File: config.mk
export PLATFORM = asap7
export DESIGN_NAME = wasm_frame_ctrl
export DESIGN_NICKNAME = d
export VERILOG_FILES = /design/src/rtl/wasm_frame_ctrl_pkg.sv /design/src/rtl/wasm_frame_ctrl_lifo.sv /design/src/rtl/wasm_frame_ctrl.sv
export SDC_FILE = /design/constraint.sdc
export NUM_CORES = 1
export LEC_CHECK = 0
export CORE_UTILIZATION = 50
export CORNER = BC
export CTS_CLUSTER_SIZE = 24
export DETAILED_ROUTE_END_ITERATION = 12
export DONT_BUFFER_PORTS = 1
export PLACE_DENSITY = 0.67
export SLEW_MARGIN = 30
export SYNTH_ARGS = -nofsm -noshare
export SYNTH_HDL_FRONTEND = slang
export SYNTH_SLANG_ARGS = --single-unit
File: constraint.sdc
# times in ps, capacitances in fF
create_clock -name clk -period 530 [get_ports clk]
set_clock_uncertainty 5 [all_clocks]
set_input_delay 53 -clock clk [delete_from_list [all_inputs] [get_ports clk]]
set_output_delay 53 -clock clk [all_outputs]
set_load 0.5 [all_outputs]
File: src/rtl/wasm_frame_ctrl_pkg.sv
// Shared widths, error codes and FSM state type for the call/return frame sequencer.
package wasm_frame_ctrl_pkg;

  localparam int unsigned ST_WIDTH      = 32;
  localparam int unsigned ST_LOG2_DEPTH = 6;
  localparam int unsigned ST_PTR_W      = ST_LOG2_DEPTH + 1;

  typedef enum logic [1:0] {
    FC_ERR_OK    = 2'd0,
    FC_ERR_FRAME = 2'd1,
    FC_ERR_POP   = 2'd2,
    FC_ERR_PUSH  = 2'd3
  } fc_err_e;

  typedef enum logic [2:0] {
    FC_IDLE,
    FC_ZERO,
    FC_RET_RD,
    FC_RET_WR,
    FC_DONE
  } fc_state_e;

  // Params plus extra locals, kept 9 bits wide so 255+255 does not wrap.
  function automatic logic [8:0] frame_nlocals(input logic [7:0] param_num,
                                               input logic [7:0] local_num);
    return {1'b0, param_num} + {1'b0, local_num};
  endfunction

endpackage

File: src/rtl/wasm_frame_ctrl_lifo.sv
// Frame LIFO: registered storage, only the occupancy pointer is reset.
module wasm_frame_lifo #(
  parameter int unsigned DEPTH = 16,
  parameter int unsigned W     = 8
) (
  input  logic         clk,
  input  logic         rst,
  input  logic         push_i,
  input  logic         pop_i,
  input  logic [W-1:0] data_i,
  output logic [W-1:0] top_o,
  output logic         full_o,
  output logic         empty_o
);

  localparam int unsigned AW = (DEPTH > 1) ? $clog2(DEPTH) : 1;
  localparam int unsigned CW = $clog2(DEPTH + 1);

  logic [W-1:0]  mem_q [DEPTH];
  logic [CW-1:0] cnt_q, cnt_d;
  logic          do_push, do_pop;

  assign full_o  = (cnt_q == CW'(DEPTH));
  assign empty_o = (cnt_q == '0);
  assign do_push = push_i && !full_o;
  assign do_pop  = pop_i && !empty_o && !push_i;
  assign top_o   = mem_q[AW'(cnt_q - CW'(1))];

  always_comb begin
    cnt_d = cnt_q;
    if (do_push) begin
      cnt_d = cnt_q + CW'(1);
    end else if (do_pop) begin
      cnt_d = cnt_q - CW'(1);
    end
  end

  always_ff @(posedge clk or posedge rst) begin
    if (rst) begin
      cnt_q <= '0;
    end else begin
      cnt_q <= cnt_d;
    end
  end

  always_ff @(posedge clk) begin
    if (do_push) begin
      mem_q[AW'(cnt_q)] <= data_i;
    end
  end

endmodule

File: src/rtl/wasm_frame_ctrl.sv
// Call/return sequencer: owns the operand-stack command port while busy,
// zero-fills callee locals on call and restores the caller stack on return.
module wasm_frame_ctrl
  import wasm_frame_ctrl_pkg::*;
#(
  parameter int unsigned FRAME_DEPTH = 16,
  parameter int unsigned PC_WIDTH    = 16
) (
  input  logic                     clk,
  input  logic                     rst,
  input  logic                     req_vld,
  output logic                     req_rdy,
  input  logic                     req_is_ret,
  input  logic [PC_WIDTH-1:0]      req_ret_pc,
  input  logic [7:0]               req_param_num,
  input  logic [7:0]               req_local_num,
  input  logic                     req_result,
  output logic                     done_vld,
  output logic [1:0]               done_err,
  output logic [PC_WIDTH-1:0]      done_ret_pc,
  output logic                     fc_busy,
  input  logic [ST_PTR_W-1:0]      st_top,
  input  logic [ST_WIDTH-1:0]      st_window_a,
  input  logic                     st_exceed_push,
  output logic                     st_shift_vld,
  output logic                     st_push_num,
  output logic [3:0]               st_pop_num,
  output logic [ST_WIDTH-1:0]      st_push_data,
  output logic                     st_retu,
  output logic [ST_LOG2_DEPTH-1:0] st_func_tag,
  input  logic [7:0]               loc_idx,
  output logic [ST_PTR_W-1:0]      loc_addr,
  output logic                     loc_oob
);

  typedef struct packed {
    logic [ST_PTR_W-1:0] base;
    logic [PC_WIDTH-1:0] ret_pc;
    logic [8:0]          nlocals;
    logic                result;
  } frame_t;

  fc_state_e           state_q, state_d;
  fc_err_e             err_q, err_d;
  logic                is_ret_q, is_ret_d;
  logic                result_q, result_d;
  logic [PC_WIDTH-1:0] pc_q, pc_d;
  logic [8:0]          nl_q, nl_d;
  logic [ST_PTR_W-1:0] base_q, base_d;
  logic [7:0]          cnt_q, cnt_d;
  logic [ST_WIDTH-1:0] res_q, res_d;

  logic   lifo_push, lifo_pop, lifo_full, lifo_empty;
  frame_t lifo_top, lifo_wr;

  assign lifo_wr = '{base: base_q, ret_pc: pc_q, nlocals: nl_q, result: result_q};

  wasm_frame_lifo #(
    .DEPTH (FRAME_DEPTH),
    .W     ($bits(frame_t))
  ) u_lifo (
    .clk     (clk),
    .rst     (rst),
    .push_i  (lifo_push),
    .pop_i   (lifo_pop),
    .data_i  (lifo_wr),
    .top_o   (lifo_top),
    .full_o  (lifo_full),
    .empty_o (lifo_empty)
  );

  assign fc_busy    = (state_q != FC_IDLE);
  assign st_pop_num = '0;
  assign loc_addr   = lifo_empty ? '0 : lifo_top.base + ST_PTR_W'(loc_idx);
  assign loc_oob    = lifo_empty || ({1'b0, loc_idx} >= lifo_top.nlocals);

  always_ff @(posedge clk or posedge rst) begin
    if (rst) begin
      state_q  <= FC_IDLE;
      err_q    <= FC_ERR_OK;
      is_ret_q <= 1'b0;
      result_q <= 1'b0;
      pc_q     <= '0;
      nl_q     <= '0;
      base_q   <= '0;
      cnt_q    <= '0;
      res_q    <= '0;
    end else begin
      state_q  <= state_d;
      err_q    <= err_d;
      is_ret_q <= is_ret_d;
      result_q <= result_d;
      pc_q     <= pc_d;
      nl_q     <= nl_d;
      base_q   <= base_d;
      cnt_q    <= cnt_d;
      res_q    <= res_d;
    end
  end

  always_comb begin
    state_d      = state_q;
    err_d        = err_q;
    is_ret_d     = is_ret_q;
    result_d     = result_q;
    pc_d         = pc_q;
    nl_d         = nl_q;
    base_d       = base_q;
    cnt_d        = cnt_q;
    res_d        = res_q;
    req_rdy      = 1'b0;
    done_vld     = 1'b0;
    done_err     = '0;
    done_ret_pc  = '0;
    st_shift_vld = 1'b0;
    st_push_num  = 1'b0;
    st_push_data = '0;
    st_retu      = 1'b0;
    st_func_tag  = '0;
    lifo_push    = 1'b0;
    lifo_pop     = 1'b0;

    unique case (state_q)
      FC_IDLE: begin
        req_rdy = 1'b1;
        if (req_vld) begin
          is_ret_d = req_is_ret;
          pc_d     = req_ret_pc;
          result_d = req_result;
          nl_d     = frame_nlocals(req_param_num, req_local_num);
          base_d   = ST_PTR_W'(8'(st_top) - req_param_num);
          cnt_d    = req_local_num;
          res_d    = '0;
          err_d    = FC_ERR_OK;
          if (req_is_ret) begin
            if (lifo_empty) begin
              err_d   = FC_ERR_FRAME;
              state_d = FC_DONE;
            end else begin
              state_d = FC_RET_RD;
            end
          end else if (lifo_full) begin
            err_d   = FC_ERR_FRAME;
            state_d = FC_DONE;
          end else if (8'(st_top) < req_param_num) begin
            err_d   = FC_ERR_POP;
            state_d = FC_DONE;
          end else begin
            state_d = (req_local_num == '0) ? FC_DONE : FC_ZERO;
          end
        end
      end

      // A push-overflow aborts the fill without committing the frame.
      FC_ZERO: begin
        if (st_exceed_push) begin
          err_d   = FC_ERR_PUSH;
          state_d = FC_DONE;
        end else begin
          st_shift_vld = 1'b1;
          st_push_num  = 1'b1;
          cnt_d        = cnt_q - 8'd1;
          if (cnt_q == 8'd1) begin
            state_d = FC_DONE;
          end
        end
      end

      FC_RET_RD: begin
        res_d   = st_window_a;
        state_d = FC_RET_WR;
      end

      // pc_q is reused to carry the popped frame's return PC into DONE.
      FC_RET_WR: begin
        st_shift_vld = 1'b1;
        st_retu      = 1'b1;
        st_func_tag  = lifo_top.base[ST_LOG2_DEPTH-1:0];
        st_push_num  = lifo_top.result;
        st_push_data = res_q;
        lifo_pop     = 1'b1;
        pc_d         = lifo_top.ret_pc;
        state_d      = FC_DONE;
      end

      FC_DONE: begin
        done_vld = 1'b1;
        done_err = err_q;
        if (err_q == FC_ERR_OK) begin
          if (is_ret_q) begin
            done_ret_pc = pc_q;
          end else begin
            lifo_push = 1'b1;
          end
        end
        state_d = FC_IDLE;
      end

      default: state_d = FC_IDLE;
    endcase
  end

endmodule

==> flow_summary.ini, run 1 <==
[run_status]
violations = setup timing
status = finished, violations left

[placement]
io_buffers = 0
place_inst = 3558
hpwl_um = 6520
dpl_worst_slack_ps = 104
gp_congestion = 0.575

[finish]
drive_gt1_frac = 0.338
layout.cells.non_filler = 3807
diodes = 0
layout.nets = 3599
post-route-util = 0.529
multi_input_area_um2 = 222
seq_area_um2 = 186
fillCellCount = 4274
syn2layout_area_growth_pct = 4.79

[worst_setup_path]
path_max_fanout = 88
startpoint_type = register
crit_path_top_delay_cell = DFFASRHQNx1
reg2reg_slack_ps = 104
cp_top_family = simple AND/OR/NAND/NOR gates
max_stage_delay_ps = 63
required_ps = 472
end_kind = output port
path_cells = BUFx6f > BUFx3 > NAND2x1 > OA211x2 > OR3x1 > AND3x1 > OR2x2 > XNOR2x2 > OR5x1 > OR4x1 > OA21x2 > OAI21x1
cp_num_buf_inv = 2
critPathKind = register to output port
cp.arrival_ps = 478

[clock_network]
cts-buffers-inserted = 34
path_clk_slew_ps = 15
cts_buffer_depth = 3
cts_resized = 0
cts_root_buf = BUFx8
insertion_delay_ps = 73
htree_levels = 2
clock_sinks = 612
cts_tree = built

[timing]
period_minus_slack_ps = 536
relSlewSlack = 0.227
final.setup.worst_slack_ps = -6.48
tightest_slew_ps = 247
drv_slew = 0
setup_viol = 1
max_freq_mhz = 1860
period_share = 1.01
rsz0062_at_grt = false
hold_viol = 0
finalSetupTns_ps = -6.48

[drt]
routed_wl_um = 11000
via_per_inst = 8.35
drc = 0
ant_nets = 0
drt-pass1-iter-count = 4
num_vias = 31800
drt_iter0_markers = 734
wire_per_inst_um = 2.89

[global_route]
grt_pass1_wl_um = 16200
grt_usage = 0.127
grt_pass1_vias = 28000
grt-ovfl-total = 0
grt_max_degree = 137

[synth]
synth-warning-count = 1
synth.distinct_cells = 44
ys_seq_area_frac = 0.415
syn_inst = 3471
async_flop_share = 0.137
synth_area_per_cell_um2 = 0.129
netlist_area_um2 = 447
yosys_most_used_dff = DFFHQNx1
ys_ff_latch = 612

[die]
initial_core_util = 0.504
die_h_um = 31.9
io_pins = 159
core_area_um2 = 887
dieArea_um2 = 1020
die_x_um = 31.9
rows = 110

[power_and_ir_drop]
leakage_nw = 320
p_per_area_nw_per_um2 = 18000
vdd_drop_max_mv = 6.56
total_power_w = 0.00846

[job]
max-cap-violations = 0

[hold_path]
hold_class = input pin to register
cell usage in the layout, fill, tap and decap left out, types with 12 or more instances in the layout:
| master | netlist | final |
|---|---|---|
| OA21x2 | 409 | 409 |
| BUFx16f | 0 | 35 |
| MAJx2 | 24 | 24 |
| INVx1 | 312 | 310 |
| AOI21x1 | 203 | 203 |
| TIEHIx1 | 1 | 84 |
| AND3x1 | 204 | 202 |
| BUFx6f | 9 | 12 |
| BUFx3 | 36 | 41 |
| NAND2x1 | 475 | 473 |
| AO21x1 | 173 | 173 |
| AND2x2 | 129 | 129 |
| AO221x1 | 16 | 16 |
| OAI21x1 | 44 | 44 |
| OR3x1 | 141 | 138 |
| OA211x2 | 261 | 261 |
| BUFx2 | 272 | 187 |
| DFFASRHQNx1 | 84 | 84 |
| XNOR2x2 | 29 | 29 |
| DFFHQNx1 | 528 | 528 |
| OR2x2 | 12 | 12 |
| NOR2x1 | 43 | 42 |
final cells by class:
class | count | area share
multi-input cells | 2213 | 0.473
flip-flops and latches | 612 | 0.396
repair buffers | 246 | 0.0457
inverters | 314 | 0.0294
clock buffers | 52 | 0.0284
well taps | 276 | 0.0172
tie cells | 88 | 0.00821
clock inverters | 6 | 0.00177
power breakdown:
group,internal [W],switching [W]
clock network,0.000705,0.000635
registers,0.00247,0.000440
logic,0.00211,0.00210
total,0.00529,0.00317
logic make-up after synthesis:
family          count (synthesis)  share of synthesized area
other cells                     2                   0.000196
flops                         612                      0.415
buf+inv                       644                     0.0894
compound gates               1118                      0.269
simple gates                 1024                      0.202
fa+ha+maj                      29                    0.00932
xor+xnor                       42                     0.0153
metal layers:
layer	vias to the layer above	wire [um]	track usage
M7	-	0	0
M2	17800	4100	0.309
M6	0	0	0
M1	11600	-	-
M5	0	165	0.0134
M4	135	1400	0.0336
M3	2327	5320	0.262
sequential cells by signal (all words and copies together), names as in the netlist, 3 cells and up:
| register | count |
|---|---|
| res_q | 32 |
| cnt_q | 8 |
| nl_q | 9 |
| pc_q | 16 |
| u_lifo.mem_q | 528 |
| base_q | 7 |
| state_q | 3 |
| u_lifo.cnt_q | 5 |
worst paths after layout:
check	from	to	depth (start not counted)
max reg2reg	state_q[2]	u_lifo.mem_q[11][25]	11
min in group asynchronous	rst	res_q[25]	1
max	u_lifo.cnt_q[1]	loc_oob	12
min	req_param_num[7]	nl_q[8]	3
max in group asynchronous	rst	base_q[0]	2
min reg2reg	u_lifo.mem_q[6][1]	u_lifo.mem_q[6][1]	1
worst reg2reg max path: cells and delay by family (launching register included):
kind	cells	stage delay (ps)
simple gates	6	253
flops	1	46
buf+inv	4	91
compound gates	1	19
cells in the mapped netlist, types with 3 or more instances:
| cell type | number | area [um2] |
|---|---|---|
| XOR2x2 | 6 | 0.962 |
| BUFx3 | 36 | 3.15 |
| OAI21x1 | 44 | 5.13 |
| AOI22x1 | 4 | 0.583 |
| BUFx2 | 272 | 19.8 |
| OAI22x1 | 3 | 0.437 |
| OR3x1 | 141 | 12.3 |
| AND3x2 | 4 | 0.408 |
| BUFx12f | 3 | 0.787 |
| OR2x2 | 12 | 1.05 |
| NOR2x1 | 43 | 3.76 |
| DFFASRHQNx1 | 84 | 31.8 |
| AO221x1 | 16 | 2.33 |
| NAND2x1 | 475 | 41.6 |
| INVx1 | 312 | 13.6 |
| AOI21x1 | 203 | 23.7 |
| DFFHQNx1 | 528 | 154 |
| AND2x2 | 129 | 11.3 |
| FAx1 | 5 | 1.02 |
| BUFx6f | 9 | 1.31 |
| OA211x2 | 261 | 30.4 |
| XNOR2x2 | 29 | 4.65 |
| AND3x1 | 204 | 17.8 |
| AO21x1 | 173 | 15.1 |
| MAJx2 | 24 | 3.15 |
| XNOR2x1 | 7 | 1.22 |
| OR4x1 | 6 | 0.612 |
| OA21x2 | 409 | 41.7 |
| BUFx4f | 7 | 0.816 |
per-stage QoR:
stage                     instance area (um2)  hold slack, ps
after global routing                      469            1.72
final                                     469            6.90
after CTS                                 467           0.466
after detailed placement                  439            30.1
after global placement                    439            30.0
after floorplan                           451            29.0
what timing repair did:
| item | in CTS | in global routing |
|---|---|---|
| hold endpoints to repair | 73 | 0 |
| setup buffers | 0 | 0 |
| hold buffers | 184 | 0 |
Power figures use the tool's default switching activity.
==> run 2, diff against run 1 <==
--- a/config.mk
+++ b/config.mk
@@ -10,7 +10,7 @@
 export CTS_CLUSTER_SIZE = 24
 export DETAILED_ROUTE_END_ITERATION = 12
 export DONT_BUFFER_PORTS = 1
-export PLACE_DENSITY = 0.67
+export PLACE_DENSITY = 0.69
 export SLEW_MARGIN = 30
 export SYNTH_ARGS = -nofsm -noshare
 export SYNTH_HDL_FRONTEND = slang
==> constraint.sdc (replaced) <==
# times in ps, capacitances in fF
create_clock -name clk -period 430 [get_ports clk]
set_clock_uncertainty 5 [all_clocks]
set_input_delay 43 -clock clk [delete_from_list [all_inputs] [get_ports clk]]
set_output_delay 43 -clock clk [all_outputs]
set_load 0.5 [all_outputs]
==> run 2 against run 1 <==
The run now ends clean. Clock power is 26% higher. Via count is 2.3% higher. Routed wire length is 1.3% higher. Register-to-register slack worse by 53 ps. Total power is 27% higher. Hold slack worse by 3.1 ps. Critical path type unchanged. Largest cell class unchanged. Largest power group unchanged.
==> flow_summary.ini, run 2 (synthesized netlist as in run 1, its figures left out) <==
[finish]
fillCellCount = 4224
layout.cells.non_filler = 3916
largest_reg_flops = 528
diodes = 0
seq_area_um2 = 186
final_cell_mix = DFFHQNx1 (528), NAND2x1 (473), OA21x2 (409), INVx1 (310), OA211x2 (261)
multi_input_area_um2 = 222
syn2layout_area_growth_pct = 7.06
fin_area_um2 = 479
regMostFlops = u_lifo.mem_q
final_common_cell = DFFHQNx1
layout.nets = 3705
drive_gt1_frac = 0.360
largestRegisters = u_lifo.mem_q x528, res_q x32, pc_q x16

[timing]
setup_viol = 0
relSlewSlack = 0.184
drv_slew = 0
hold_slack_ps = 3.79
hold_viol = 0
max_freq_mhz = 2360
period_share = 0.987
tightest_slew_ps = 261
period_minus_slack_ps = 424
finalSetupTns_ps = 0

[hold_path]
min_path_cells = 4
hold_end = pc_q[0]
hold_class = input pin to register
min_from = req_ret_pc[0]

[power_and_ir_drop]
leakage_nw = 325
vdd_drop_max_mv = 8.89
p_per_area_nw_per_um2 = 22500

[placement]
place_area_um2 = 440
io_buffers = 0
hpwl_um = 6440
gp_congestion = 0.572
place_inst = 3568

[drt]
m3WireLength_um = 5410
drt-pass1-iter-count = 4
via_per_inst = 8.31
wl_m4_um = 1510
ant_nets = 0
drc = 0
routed_wl_um = 11100
num_vias = 32500
drt_iter0_markers = 853
m2_length_um = 4050
wire_per_inst_um = 2.84

[clock_network]
cts-buffers-inserted = 34
path_clk_slew_ps = 17
cts_buffer_depth = 3
cts_tree = built
clock_sinks = 612
htree_levels = 2
cts_root_buf = BUFx8
insertion_delay_ps = 74

[worst_setup_path]
reg2reg_slack_ps = 51
r2r_cells = 10
crit_path_top_delay_cell = DFFASRHQNx1
end_kind = output port
cp.arrival_ps = 376
r2r-end = pc_q[8]
cp_top_family = simple AND/OR/NAND/NOR gates
required_ps = 382
critPathLaunch = u_lifo.cnt_q[1]
path_max_fanout = 32
path_cells = BUFx3 > BUFx3 > BUFx12f > NAND2x1 > OA211x2 > OR3x1 > AND3x1 > OR2x2 > XNOR2x2 > OR5x1 > OR4x1 > OA21x2 > OAI21x1
max_stage_delay_ps = 46
critPathKind = register to output port
r2r-start = u_lifo.cnt_q[1]
crit_top_cell = BUFx3
cp_num_buf_inv = 3
startpoint_type = register

[global_route]
grt-ovfl-total = 0
grt_pass1_wl_um = 16400
grt_pass1_vias = 28700
grt_max_degree = 141
grt_usage = 0.128

[job]
max-cap-violations = 0

[die]
io_pins = 159
core_area_um2 = 887
die_h_um = 31.9
initial_core_util = 0.504
rows = 110
die_x_um = 31.9
dieArea_um2 = 1020

[run_status]
status = complete, no violations
==> run 2: tightest hold or removal path, cell delays in order <==
cell and delay [ps]:
BUFx2 10, BUFx2 12, AO221x1 17, BUFx2 13
==> run 2: how the worst max path moves through the flow <==
stage | end | slack [ps] | cells past startpoint
after floorplan | loc_oob | 110 | 12
after global placement | loc_addr[6] | 58 | 10
after detailed placement | loc_addr[6] | 57 | 10
after CTS | loc_oob | 3 | 12
after global routing | loc_addr[6] | -0.7 | 10
final | loc_oob | 6 | 13
==> run 2: stage by stage <==
step | utilization | power, W | setup WS [ps]
6_report | 0.540 | 0.0108 | 5.76
4_1_cts | 0.536 | 0.0106 | 3.44
2_1_floorplan | - | 0.00816 | 110
5_1_grt | 0.540 | 0.0110 | -0.689
3_5_place_dp | 0.496 | 0.00858 | 57.5
3_3_place_gp | 0.496 | 0.00854 | 58.3
==> run 2: layout make-up <==
type | instances | area share
sequential | 612 | 0.388
tap | 276 | 0.0168
clock buffer | 52 | 0.0285
multi-input combinational | 2214 | 0.464
tie | 88 | 0.00804
timing repair buffer | 351 | 0.0636
clock inverter | 9 | 0.00265
inverter | 314 | 0.0289
==> run 2: metal layers <==
layer,track usage,part of all wire,vias up
M1,-,-,11800
M2,0.303,0.36,18100
M3,0.267,0.49,2466
M4,0.0394,0.14,151
M5,0.0137,0.015,4
M6,0,0.000090,0
M7,0,0,-
==> run 2: power breakdown <==
group	leakage, nW	switching [W]	internal [W]
Combinational	228	0.00268	0.00283
Clock	14.1	0.000787	0.000902
Sequential	83.6	0.000519	0.00304
Total	325	0.00399	0.00677
==> run 2: timing repair <==
action,CTS,global route
endpoints found under the setup margin,5,4
hold buffers,246,4
endpoints found under the hold margin,92,14
setup buffers,17,11
cloned,3,4
pin swaps,7,13
gates resized for setup,26,15
